File: config.mk
export PLATFORM = ihp-sg13g2
export DESIGN_NAME = cdb_arbiter
export DESIGN_NICKNAME = d
export VERILOG_FILES = /design/src/rtl/cdb_pkg.sv /design/src/rtl/rr_arbiter.sv /design/src/rtl/cdb_arbiter.sv
export SDC_FILE = /design/constraint.sdc
export NUM_CORES = 1
export LEC_CHECK = 0
export BUFFER_PORTS_ARGS = -buffer_cell sg13g2_buf_2
export CAP_MARGIN = 20
export CORE_ASPECT_RATIO = 2
export CORE_UTILIZATION = 50
export DETAILED_ROUTE_END_ITERATION = 6
export PLACE_DENSITY = 0.79
export SLEW_MARGIN = 0
export SYNTH_ARGS = -nofsm -noshare
export SYNTH_HDL_FRONTEND = slang
export SYNTH_SLANG_ARGS = --single-unit
File: constraint.sdc
create_clock -name clk -period 1.6 [get_ports clk]
set_input_delay 0.24 -clock clk [delete_from_list [all_inputs] [get_ports clk]]
set_output_delay 0.24 -clock clk [all_outputs]
set_load 0.1 [all_outputs]
File: src/rtl/cdb_pkg.sv
// Common Data Bus definitions shared by the CDB arbiter, the reservation
// stations and the register-status table.
package cdb_pkg;

  // Reservation-station tag width and result width of the core.
  localparam int LABEL_W = 5;
  localparam int DATA_W  = 32;

  // Tag value meaning "no producer"; a result carrying it is never broadcast.
  localparam int unsigned NULL_LABEL = 0;

  // One broadcast on the CDB as seen by every consumer (BCEN/BClabel/BCdata).
  typedef struct packed {
    logic               en;
    logic [LABEL_W-1:0] label;
    logic [DATA_W-1:0]  data;
  } cdb_bcast_t;

  // Index that lies 'off' positions after 'base' on a ring of 'n' slots.
  function automatic int rr_wrap(input int base, input int off, input int n);
    return (base + off) % n;
  endfunction

endpackage

File: src/rtl/rr_arbiter.sv
// Combinational grant selector for the CDB arbiter.
// Default build: round-robin search starting one slot after 'ptr'.
// CDB_FIXED_PRIO_EN defined: lowest candidate index wins and 'ptr' is ignored.
// The pointer register itself lives in the instantiating module.
module rr_arbiter
  import cdb_pkg::*;
#(
  parameter int N     = 4,
  parameter int IDX_W = $clog2(N)
) (
  input  logic [IDX_W-1:0] ptr,
  input  logic [N-1:0]     cand,
  output logic [N-1:0]     gnt,
  output logic [IDX_W-1:0] gnt_idx
);

`ifdef CDB_FIXED_PRIO_EN

  // Priority mode has no pointer; fold it into a sink so it is visibly dropped.
  logic unused_ptr;
  assign unused_ptr = ^ptr;

  // Scan from the top down so the lowest-index candidate is the last writer.
  always_comb begin : fixed_search
    gnt     = '0;
    gnt_idx = '0;
    for (int i = N - 1; i >= 0; i--) begin
      if (cand[i]) begin
        gnt     = '0;
        gnt[i]  = 1'b1;
        gnt_idx = IDX_W'(i);
      end
    end
  end

`else

  // Walk the ring from ptr+1 and take the first candidate found.
  always_comb begin : rr_search
    int   idx;
    logic found;
    gnt     = '0;
    gnt_idx = '0;
    found   = 1'b0;
    idx     = 0;
    for (int k = 1; k <= N; k++) begin
      idx = rr_wrap(int'(ptr), k, N);
      if (!found && cand[IDX_W'(idx)]) begin
        found               = 1'b1;
        gnt[IDX_W'(idx)]    = 1'b1;
        gnt_idx             = IDX_W'(idx);
      end
    end
  end

`endif

endmodule

File: src/rtl/cdb_arbiter.sv
// CDB arbiter: shares the Common Data Bus between N_REQ functional-unit
// result ports. Each port has a one-entry holding buffer; one buffered
// result is broadcast per cycle on the registered (bc_en, bc_label, bc_data)
// triple with bc_src naming the winning port.
// Build option: CDB_FIXED_PRIO_EN selects fixed lowest-index priority instead
// of round-robin; the round-robin pointer is then not built.
//
// Handshake: a transfer on port i happens on a rising edge where
// req_valid[i] && req_ready[i]. req_ready[i] is combinational and is high when
// the buffer is empty or is being granted this cycle (drain and refill on the
// same edge). Once req_valid[i] is raised the requester holds it, the label
// and the data unchanged until the transfer edge; req_valid never depends on
// req_ready.
module cdb_arbiter #(
  parameter int  N_REQ   = 4,
  parameter int  DATA_W  = cdb_pkg::DATA_W,
  parameter int  LABEL_W = cdb_pkg::LABEL_W,
  localparam int IDX_W   = $clog2(N_REQ)
) (
  input  logic                     clk,
  input  logic                     rst_n,
  input  logic [N_REQ-1:0]         req_valid,
  input  logic [N_REQ*LABEL_W-1:0] req_label,
  input  logic [N_REQ*DATA_W-1:0]  req_data,
  output logic [N_REQ-1:0]         req_ready,
  output logic                     bc_en,
  output logic [LABEL_W-1:0]       bc_label,
  output logic [DATA_W-1:0]        bc_data,
  output logic [IDX_W-1:0]         bc_src,
  output logic                     tag_err
);

  localparam logic [LABEL_W-1:0] NULL_TAG = LABEL_W'(cdb_pkg::NULL_LABEL);

  // Holding buffers, one per requester.
  logic [N_REQ-1:0]   buf_v;
  logic [LABEL_W-1:0] buf_label [N_REQ];
  logic [DATA_W-1:0]  buf_data  [N_REQ];

  // Unpacked views of the incoming buses.
  logic [LABEL_W-1:0] in_label [N_REQ];
  logic [DATA_W-1:0]  in_data  [N_REQ];
  logic [N_REQ-1:0]   in_null;

  // Arbitration signals.
  logic [N_REQ-1:0]   cand;
  logic [N_REQ-1:0]   gnt;
  logic [IDX_W-1:0]   gnt_idx;
  logic               gnt_any;
  logic [N_REQ-1:0]   xfer;
  logic [IDX_W-1:0]   arb_ptr;

  // Slice the packed request buses and flag candidates per port.
  for (genvar g = 0; g < N_REQ; g++) begin : g_port
    assign in_label[g] = req_label[g*LABEL_W +: LABEL_W];
    assign in_data[g]  = req_data[g*DATA_W +: DATA_W];
    assign in_null[g]  = (in_label[g] == NULL_TAG);
    // A null-tagged entry is never stored, but the tag test keeps the
    // "never broadcast tag 0" guarantee local to the grant path.
    assign cand[g]     = buf_v[g] && (buf_label[g] != NULL_TAG);
  end

  assign gnt_any   = |gnt;
  assign req_ready = ~buf_v | gnt;
  assign xfer      = req_valid & req_ready;

  rr_arbiter #(
    .N     (N_REQ),
    .IDX_W (IDX_W)
  ) u_arb (
    .ptr     (arb_ptr),
    .cand    (cand),
    .gnt     (gnt),
    .gnt_idx (gnt_idx)
  );

`ifdef CDB_FIXED_PRIO_EN

  assign arb_ptr = '0;

`else

  logic [IDX_W-1:0] rr_ptr;

  // Remember the last winner so the next search starts just after it.
  always_ff @(posedge clk or negedge rst_n) begin
    if (!rst_n) begin
      rr_ptr <= IDX_W'(N_REQ - 1);
    end else if (gnt_any) begin
      rr_ptr <= gnt_idx;
    end
  end

  assign arb_ptr = rr_ptr;

`endif

  // Capture offered results; a granted entry empties unless refilled on the same edge.
  always_ff @(posedge clk or negedge rst_n) begin
    if (!rst_n) begin
      buf_v <= '0;
      for (int i = 0; i < N_REQ; i++) begin
        buf_label[i] <= '0;
        buf_data[i]  <= '0;
      end
    end else begin
      for (int i = 0; i < N_REQ; i++) begin
        if (xfer[i]) begin
          buf_v[i]     <= !in_null[i];
          buf_label[i] <= in_label[i];
          buf_data[i]  <= in_data[i];
        end else if (gnt[i]) begin
          buf_v[i] <= 1'b0;
        end
      end
    end
  end

  // Register the broadcast; the payload holds when nothing is granted.
  always_ff @(posedge clk or negedge rst_n) begin
    if (!rst_n) begin
      bc_en    <= 1'b0;
      bc_label <= '0;
      bc_data  <= '0;
      bc_src   <= '0;
    end else if (gnt_any) begin
      bc_en    <= 1'b1;
      bc_label <= buf_label[gnt_idx];
      bc_data  <= buf_data[gnt_idx];
      bc_src   <= gnt_idx;
    end else begin
      bc_en    <= 1'b0;
    end
  end

  // Sticky flag for any accepted result that carried the null tag.
  always_ff @(posedge clk or negedge rst_n) begin
    if (!rst_n) begin
      tag_err <= 1'b0;
    end else if (|(xfer & in_null)) begin
      tag_err <= 1'b1;
    end
  end

endmodule

==> results.md, run 1 <==
* Status: finished, violations left
* Failing checks: fanout limit, setup timing
* Antenna diodes at 0
* Die area at 33900 µm²
* Final WL at 24000 µm
* Critical Path Source Type: flip-flop
* CP endpoint kind: flip-flop
* Actual slew at the worst max-slew pin at 0.382 ns
* Vias per cell at 6.20
* Initial DRC count at 300
* I/O Buffers at 134
* CTS tree: built
* Hold Crit Class: in2reg
* RSZ-0062 raised after global routing: yes
* Maximum buffer depth of the clock tree at 3
* DR pass1 iterations at 4
* Fmax at 588 MHz
* Post-detailed-route count of antenna-violating nets at 0
* Post-Syn Area at 10900 µm²
* Max Cap Viol at 0
* Post-synth top area cell: dfrbpq_1
* PD cells at 625 nW/µm²
* Detailed Place HPWL at 17600 µm
* Pin count of the biggest net entering global routing at 17
* Final hold vios at 0
* DR WL/cell at 31.1 µm
* Core Rows at 54
* Max-fanout violation count at 1
* Synth cell types at 27
* Skew final at 0.0115 ns
* Seq/Total Area, Yosys at 59.1%
* Worst skew pair latency at 0.37 ns
* P&R area growth vs syn at 31.0%
* Crit-path cells: nor4_2, a21oi_1, o21ai_1, a21o_2, buf_1, nand2_1, buf_8, buf_2, mux2_1
* NumNets Final at 925
* DRC Markers at 0
* Std-Cell Core Area at 21200 µm²
* Initial antenna violation count at 0
* Die height at 243 µm
* Yosys warns at 1
* Crit-path max cell delay at 0.22 ns
* Clk root buf: buf_8
* Max-slew headroom at 84.8%
* Slew Limit Fails at 0
* Cts bufs inserted at 49
* Finished Layout Cells at 772
* First-pass GRT wire length at 35700 µm
* Final min period at 1.70 ns
* Post-Syn Instances at 518
* Slowest-stage cell, CP: nor4_2
* Syn nets at 672
* Initial Util at 51.3%
* Yosys top cell area share at 59.1%
* Vias in the first global route at 4937
* Cts hold-fix bufs at 0
* Period utilization at 106%
* Ports at 199
* Routability cong. at 0.559
* Leak at 0.561 µW
* Tap cells at 0
* Syn_area_per_cell at 21.0 µm²
* Synth Register Bits at 131
* CTS clk-pin slew, worst paths at 0.02 ns
* # H-tree levels at 5
* GRT Total Usage at 9.66%
* VDD IR-drop max at 7.59 mV
* Share of cells above drive strength 1 at 32.3%
* # setup viols final at 39
* Total negative setup slack at -2.64 ns
* Sink Count at 131
* Area contributors post-synth: dfrbpq_1 (59%), mux2_1 (14%), a22oi_1 (4.0%), a21oi_1 (3.7%), and2_1 (3.5%)
* CP arrival at 1.94 ns
* Die Wd at 139 µm
* Congestion Overflow GR at 0
* CP Max Fanout at 8
* CP required at 1.84 ns
* CP Class: reg2reg
* Vias at 4785
* Final WS setup at -0.101 ns
* Internal reg-to-reg setup slack at -0.10 ns
* Placed Cells at 694
==> cell usage in the layout, fill, tap and decap left out, types with 3 or more instances in the layout <==
cell type  count
nor4_2         4
dfrbpq_1     129
nand2b_1       3
nor4_1         4
a21oi_1       37
buf_4         12
inv_1         52
nand2_1        6
buf_1         65
buf_8         43
nand3_1        3
a221oi_1       4
a22oi_1       40
a21o_2         3
buf_2        153
a21oi_2        8
a21o_1         6
and2_1        42
o21ai_1       42
mux2_1        83
buf_16        17
nor2b_1        4
==> final timing paths <==
| kind | start | to | depth (start not counted) |
|---|---|---|---|
| max in group asynchronous | rst_n | bc_data[19]$_DFFE_PN0P_ | 3 |
| worst max-delay path | buf_label[5]$_DFFE_PN0P_ | buf_data[81]$_DFFE_PN0P_ | 9 |
| worst min-delay path | req_label[14] | buf_label[9]$_DFFE_PN0P_ | 3 |
| worst max register to register | buf_label[5]$_DFFE_PN0P_ | buf_data[81]$_DFFE_PN0P_ | 9 |
| worst min register to register | bc_src[1]$_DFFE_PN0P_ | bc_src[1]$_DFFE_PN0P_ | 1 |
| min in group asynchronous | rst_n | buf_v[2]$_DFFE_PN0P_ | 2 |
==> layout make-up <==
cell class	instances	area, µm²
Clock buffer	49	1500
Clock inverter	3	16.3
Multi-Input combinational cell	297	3690
Fill cell	938	6930
Inverter	51	281
Sequential cell	131	6420
Timing Repair Buffer	241	2320
==> repair_timing <==
action,CTS,global route
setup endpoints to repair,10,71
gates resized for setup,9,43
pin swaps,6,17
cloned,0,0
setup buffers,10,16
==> cells in the mapped netlist <==
cell type / number
nor3_2: 1
a22oi_1: 40
nand2_2: 2
dfrbpq_1: 131
buf_16: 3
buf_1: 12
o21ai_1: 42
a21o_2: 2
mux2_1: 83
nor4_1: 5
nand2_1: 6
a21o_1: 7
buf_2: 14
buf_4: 6
or3_1: 1
nor4_2: 3
and2_1: 42
nor2b_1: 4
nor3_1: 3
nand3_1: 3
a21oi_2: 1
a221oi_1: 4
inv_1: 51
a21oi_1: 44
nand2b_1: 3
buf_8: 4
nor2_2: 1
==> routing by layer <==
metal   vias up  wire, µm  track usage [%]
Metal5        -         0                0
Metal2     2198     13200             26.8
Metal1     2431         -                -
Metal4        0      1060            0.194
Metal3      156      9730             13.4
==> registers in the layout, summed over array words and instances, names as in the netlist <==
name / count
tag_err: 1
bc_en: 1
buf_label: 20
bc_data: 32
arb_ptr: 2
bc_src: 2
buf_v: 4
bc_label: 5
buf_data: 64
==> metrics by stage <==
stage / total power [µW] / hold WS [ns] / utilization (%) / worst slack, ns / area (µm²)
floorplan: 4590 / 0.279 / - / 0.0799 / 10900
global placement: 4740 / 0.263 / 57.9 / 0.0288 / 12300
detailed placement: 4750 / 0.277 / 57.9 / -0.0108 / 12300
CTS: 8900 / 0.0278 / 65.7 / -0.0583 / 13900
global route: 9120 / 0.0153 / 67.2 / -0.185 / 14200
finish: 8900 / 0.0432 / 67.2 / -0.101 / 14200
==> report_power, final <==
part	total (µW)	switching (µW)	internal, µW
Combinational	271	145	126
Clock	4160	1200	2960
Sequential	4470	13.4	4460
==> logic make-up (layout without fill, tap and decap cells) <==
kind of cell | count (synthesis) | in the layout | synth area share, %
AO/OA/AOI/OAI | 140 | 140 | 12.9
AND/OR/NAND/NOR | 74 | 74 | 6.67
flip-flops | 131 | 131 | 59.1
buffers and inverters | 90 | 344 | 7.45
multiplexers | 83 | 83 | 13.9
==> critical path, delay by kind of cell (launching register included) <==
family,cells,cell delay [ns]
simple gates,2,0.30
flops,1,0.18
compound gates,3,0.58
mux,1,0.16
buf+inv,3,0.36
Note: power is estimated with default switching activity, not from simulation.
==> run 2: changes to the inputs <==
- BUFFER_PORTS_ARGS: -buffer_cell sg13g2_buf_2 -> -buffer_cell sg13g2_buf_4
==> run 2 against run 1 <==
Against the previous run: the run still ends with fanout limit, setup timing unresolved; setup slack better by 0.048 ns; cell area increased by 5.7%; count of clock-buffer cells in the layout is the same; hold slack improved by 0.0024 ns; cell count increased by 0.78%; utilization rose by 3.8 points; clock skew shrank 0.0039 ns; sequential cell count unchanged; first-iteration DRC count grew 0.33%; wire length is 0.35% higher; maximum frequency grew 2.9%; largest cell class unchanged; largest power group unchanged; die area unchanged.
==> results.md, run 2 (synthesis results as in run 1) <==
* Skew final at 0.00758 ns (-0.00388 ns)
* Die area at 33900 µm² (unchanged)
* Initial DRC count at 301 (+0.33%)
* Die height at 243 µm (unchanged)
* Vias at 4878 (+1.9%)
* Internal power at 7610 µW (+0.81%)
* Maximum buffer depth of the clock tree at 3 (unchanged)
* # setup viols final at 6 (-85%)
* Share of cells above drive strength 1 at 32.8% (+0.52 points)
* Post-detailed-route count of antenna-violating nets at 0 (unchanged)
* Finished Layout Cells at 778 (+0.78%)
* Internal reg-to-reg setup slack at -0.02 ns (+0.08 ns)
* Final WL at 24100 µm (+0.35%)
* Fmax at 605 MHz (+2.9%)
* Most flops, register: buf_data
* Die Wd at 139 µm (unchanged)
* Tap cells at 0 (unchanged)
* Antenna diodes at 0 (unchanged)
* Crit path capture: req_ready[0]
* Vias in the first global route at 4907 (-0.61%)
* Std-Cell Core Area at 21200 µm² (unchanged)
* NumNets Final at 931 (+0.65%)
* Worst skew pair latency at 0.37 ns (about the same)
* R2r startpoint: buf_label[6]$_DFFE_PN0P_
* Hold Crit Class: in2reg
* Sw Share at 15.4% (+0.20 points)
* DR WL/cell at 31.0 µm (-0.42%)
* Congestion Overflow GR at 0 (unchanged)
* CP Class: reg2out
* Max FFs per register at 64 (unchanged)
* Clk root buf: buf_8
* Gate power share at 3.7% (+0.7 points)
* Pin count of the biggest net entering global routing at 17 (unchanged)
* Leak at 0.528 µW (-5.8%)
* Critical Path Source Type: flip-flop
* CP Max Fanout at 3 (-5)
* Commonest non-fill, non-tap cell in the layout: buf_4
* Max-slew headroom at 84.5% (-0.25 points)
* Slew Limit Fails at 0 (unchanged)
* Core Rows at 54 (unchanged)
* Critical Path Source: buf_label[6]$_DFFE_PN0P_
* Cts bufs inserted at 49 (unchanged)
* Commonest non-fill, non-tap cells in the layout: buf_4 (149), dfrbpq_1 (126), mux2_1 (83)
* Initial Util at 51.3% (unchanged)
* Period utilization at 103% (-3.0 points)
* P&R area growth vs syn at 38.5%
* R2r endpoint: bc_data[15]$_DFFE_PN0P_
* CP endpoint kind: output pin
* DRC Markers at 0 (unchanged)
* # H-tree levels at 5 (unchanged)
* Ports at 199 (unchanged)
* Total negative setup slack at -0.0839 ns (+2.55 ns)
* Final min period at 1.65 ns (-0.0479 ns)
* CTS clk-pin slew, worst paths at 0.03 ns (about the same)
* Max Cap Viol at 0 (unchanged)
* PD cells at 598 nW/µm² (-4.4%)
* Initial antenna violation count at 0 (unchanged)
* First-pass GRT wire length at 35400 µm (-0.81%)
* Sw Pwr at 1390 µW (+2.4%)
* Reg2reg path depth at 10 (+1)
* Routability cong. at 0.562 (+0.54%)
* Placed Cells at 693 (-0.14%)
* Detailed Place HPWL at 17800 µm (+1.1%)
* Actual slew at the worst max-slew pin at 0.388 ns (+0.00629 ns)
* CP required at 1.36 ns (-0.48 ns)
* Clock share of power at 46.5% (-0.2 points)
* CP arrival at 1.41 ns (-0.53 ns)
* Final WS setup at -0.0529 ns (+0.0479 ns)
* Sink Count at 131 (unchanged)
* DR pass1 iterations at 4 (unchanged)
* Cts hold-fix bufs at 0 (unchanged)
* Max-fanout violation count at 1 (unchanged)
* CTS tree: built
* Biggest regs: buf_data x64, bc_data x32, buf_label x20
* Failing checks: fanout limit, setup timing
* GRT Total Usage at 9.55% (-0.11 points)
* Status: finished, violations left
* Seq pwr share at 49.7% (-0.5 points)
* I/O Buffers at 134 (unchanged)
* Vias per cell at 6.27 (+1.2%)
* VDD IR-drop max at 5.08 mV (-33%)
* Final hold vios at 0 (unchanged)
* RSZ-0062 raised after global routing: yes
-- run 2: cell count changes in the layout (fill, tap and decap cells not counted), sizes merged --
cell | previous run | this run
buf | 290 | 296
-- run 2: area by class of cell --
| class | instances | area (µm²) |
|---|---|---|
| multi-input combinational | 297 | 3680 |
| inverter | 51 | 281 |
| clock buffer | 49 | 1500 |
| fill | 904 | 6120 |
| sequential | 131 | 6430 |
| timing repair buffer | 247 | 3140 |
| clock inverter | 3 | 16.3 |
-- run 2: worst min path at each step --
stage	slack [ns]	depth (start not counted)	from	end
after floorplan	0.28	2	buf_data[64]$_DFFE_PN0P_	bc_data[0]$_DFFE_PN0P_
after global placement	0.27	1	bc_src[1]$_DFFE_PN0P_	bc_src[1]$_DFFE_PN0P_
after detailed placement	0.27	1	bc_src[1]$_DFFE_PN0P_	bc_src[1]$_DFFE_PN0P_
after CTS	0.02	3	req_label[14]	buf_label[9]$_DFFE_PN0P_
after global routing	0.03	3	req_label[14]	buf_label[9]$_DFFE_PN0P_
final	0.05	3	req_label[14]	buf_label[9]$_DFFE_PN0P_
-- run 2: stage by stage --
step	hold WS (ns)	setup slack [ns]	area (µm²)	utilization [%]	total power, µW
2_1_floorplan	0.279	0.0799	10900	-	4590
3_3_place_gp	0.267	0.0490	12900	61.1	4790
3_5_place_dp	0.269	0.00273	12900	61.1	4800
4_1_cts	0.0246	-0.0280	14500	68.7	8960
5_1_grt	0.0316	-0.135	15000	71.1	9200
6_report	0.0456	-0.0529	15000	71.1	8990
-- run 2: per-layer routing --
metal	wire [µm]	global-route usage, %
Metal3	9770	13.6
Metal4	1270	0.221
Metal5	0	0
Metal2	13100	26.1
-- run 2: power by group through the flow --
| stage | logic [µW] | registers [µW] | clock network [µW] |
|---|---|---|---|
| floorplan | 76.5 | 4510 | 0 |
| global placement | 283 | 4500 | 0 |
| detailed placement | 290 | 4510 | 0 |
| CTS | 295 | 4470 | 4200 |
| global route | 358 | 4470 | 4370 |
| finish | 336 | 4470 | 4180 |
-- run 2: worst max-delay path, cell delays in order, from the launching register on --
cell and delay (ns):
dfrbpq_2 0.18, nor4_2 0.22, nand2_2 0.12, a221oi_1 0.20, a21o_2 0.21, buf_16 0.11
-- run 2: repair_timing --
item,CTS,global route
gates resized for setup,4,57
setup endpoints to repair,8,90
pin swaps,7,24
setup buffers,7,26
==> run 3: changes to the inputs <==
- BUFFER_PORTS_ARGS: -buffer_cell sg13g2_buf_4 -> -buffer_cell sg13g2_buf_2
- HOLD_SLACK_MARGIN: default -> 0.05
- clock period: 1.6 -> 1.9 ns (I/O delays scaled with it)
==> run 3 against run 2 <==
Against the previous run: the run ends with fanout limit unresolved; count of clock-buffer cells in the layout is the same; sequential power decreased by 16%; via count shrank 6.9%; combinational power shrank 40%; hold slack gained 0.049 ns; total power shrank 17%; wire length fell by 10%; cell area shrank 8.8%; largest cell class unchanged.
==> results.md, run 3 (synthesis results as in run 1) <==
* Status: finished, violations left
* Failing checks: fanout limit
* Hold Crit Class: in2reg
* Skew final at 0.00577 ns (-0.00182 ns)
* Initial DRC count at 239 (-21%)
* Ports at 199 (unchanged)
* P&R area growth vs syn at 26.3%
* Initial antenna violation count at 0 (unchanged)
* Die height at 243 µm (unchanged)
* Placed Instance Area at 12200 µm² (-5.8%)
* Metal2 WL at 11800 µm (-10%)
* Final WS setup at 0.115 ns (+0.168 ns)
* Routability cong. at 0.547 (-2.7%)
* Core Rows at 54 (unchanged)
* DR WL Metal3 at 9200 µm (-5.8%)
* Tap cells at 0 (unchanged)
* Final Cell Area at 13700 µm² (-8.8%)
* Commonest non-fill, non-tap cells in the layout: buf_2 (142), dfrbpq_1 (131), mux2_1 (83)
* Final hold vios at 0 (unchanged)
* Max-slew headroom at 84.1% (-0.46 points)
* Hold_sp: req_label[14]
* CP endpoint kind: output pin
* Max Cap Viol at 0 (unchanged)
* CP required at 1.62 ns (+0.26 ns)
* Hold Crit Endpoint: buf_label[9]$_DFFE_PN0P_
* Max-fanout violation count at 1 (unchanged)
* Cts hold-fix bufs at 0 (unchanged)
* Congestion Overflow GR at 0 (unchanged)
* Vias at 4539 (-6.9%)
* Most flops, register: buf_data
* Worst skew pair latency at 0.36 ns (about the same)
* Vias per cell at 6.12 (-2.4%)
* Slew Limit Fails at 0 (unchanged)
* Fmax at 560 MHz
* Fillers at 1002 (+11%)
* Initial Util at 51.3% (unchanged)
* Antenna diodes at 0 (unchanged)
* R2r endpoint: bc_data[22]$_DFFE_PN0P_
* Std-Cell Core Area at 21200 µm² (unchanged)
* RSZ-0062 raised after global routing: no
* DRC Markers at 0 (unchanged)
* Actual slew at the worst max-slew pin at 0.400 ns (+0.0117 ns)
* Dpl ws at 0.188 ns (+0.186 ns)
* # H-tree levels at 5 (unchanged)
* Max FFs per register at 64 (unchanged)
* NumNets Final at 895 (-3.9%)
* Internal reg-to-reg setup slack at 0.18 ns (+0.20 ns)
* Hold-critical path depth at 3 (unchanged)
* Biggest regs: buf_data x64, bc_data x32, buf_label x20
* Pin count of the biggest net entering global routing at 17 (unchanged)
* GRT Total Usage at 8.98% (-0.58 points)
* Metal4 WL at 642 µm (-49%)
* PD cells at 541 nW/µm² (-9.5%)
* Sink Count at 131 (unchanged)
* Tot Pwr at 7420 µW (-17%)
* Cts bufs inserted at 49 (unchanged)
* DR pass1 iterations at 4 (unchanged)
* R2r startpoint: buf_label[18]$_DFFE_PN0P_
* DR WL/cell at 29.2 µm (-5.9%)
* CP arrival at 1.50 ns (+0.09 ns)
* CTS tree: built
* I/O Buffers at 134 (unchanged)
* CP Max Fanout at 4 (+1)
* Final WL at 21600 µm (-10%)
* Reg2reg path depth at 8 (-2)
* Die area at 33900 µm² (unchanged)
* # setup viols final at 0 (-6)
* CTS clk-pin slew, worst paths at 0.02 ns (about the same)
* Detailed Place HPWL at 17000 µm (-5.0%)
* Commonest non-fill, non-tap cell in the layout: buf_2
* Die Wd at 139 µm (unchanged)
* Period utilization at 94.0%
* Share of cells above drive strength 1 at 28.3% (-4.5 points)
* Vias in the first global route at 4843 (-1.3%)
* VDD IR-drop max at 5.54 mV (+9.2%)
* Critical Path Source: buf_label[4]$_DFFE_PN0P_
* First-pass GRT wire length at 33300 µm (-5.8%)
* Post-detailed-route count of antenna-violating nets at 0 (unchanged)
* Critical Path Source Type: flip-flop
* Clk root buf: buf_8
* Total negative setup slack at 0 ns (+0.0839 ns)
* Leak at 0.576 µW (+9.1%)
* Maximum buffer depth of the clock tree at 3 (unchanged)
* CP Class: reg2out
* Final min period at 1.79 ns
## run 3: changes by cell type in the layout (fill, tap and decap cells not counted), moves of 5 or more
cell      delta
dfrbpq_1     +5
dfrbpq_2     -5
buf_4      -142
buf_2      +119
buf_8        -7
## run 3: layer usage
| layer | up-vias | GRT usage, % | part of all wire, % |
|---|---|---|---|
| Metal2 | 2066 | 23.7 | 54 |
| Metal4 | 2 | 0.111 | 3.0 |
| Metal1 | 2371 | - | - |
| Metal3 | 100 | 13.4 | 43 |
| Metal5 | - | 0 | 0.097 |
## run 3: how the worst max path moves through the flow
stage	endpoint
after floorplan	buf_label[16]$_DFFE_PN0P_
after global placement	buf_data[81]$_DFFE_PN0P_
after detailed placement	buf_data[86]$_DFFE_PN0P_
after CTS	req_ready[0]
after global routing	req_ready[0]
final	req_ready[0]
## run 3: final cells by class
type                    instances  area (µm²)  share of cell area [%]
flip-flops and latches        131        6420                    46.8
multi-input cells             297        3640                    26.5
repair buffers                211        1870                    13.6
clock buffers                  49        1500                    11.0
inverters                      51         278                    2.02
clock inverters                 3        16.3                   0.119
## run 3: timing repair
action | in CTS | in global routing
setup endpoints to repair | 0 | 1
setup buffers | 0 | 2
resized for setup | 0 | 1
## run 3: per-stage QoR
step / std cells / hold WS (ns) / utilization (%)
floorplan: 518 / 0.279 / -
global placement: 688 / 0.263 / 57.6
detailed placement: 688 / 0.264 / 57.6
CTS: 740 / 0.0772 / 64.8
global route: 742 / 0.0713 / 64.8
finish: 742 / 0.0945 / 64.8
## run 3: worst max-delay path, cell delays in order, from the launching register on
cell	delay, ns
dfrbpq_1	0.19
nor3_2	0.18
a21oi_2	0.12
a221oi_1	0.26
a21o_2	0.21
buf_4	0.18
## run 3: power breakdown
part | internal [µW] | total [µW] | switching, µW
Combinational | 86.5 | 200 | 113
Clock | 2490 | 3460 | 963
Sequential | 3750 | 3770 | 11.5
Total | 6330 | 7420 | 1090
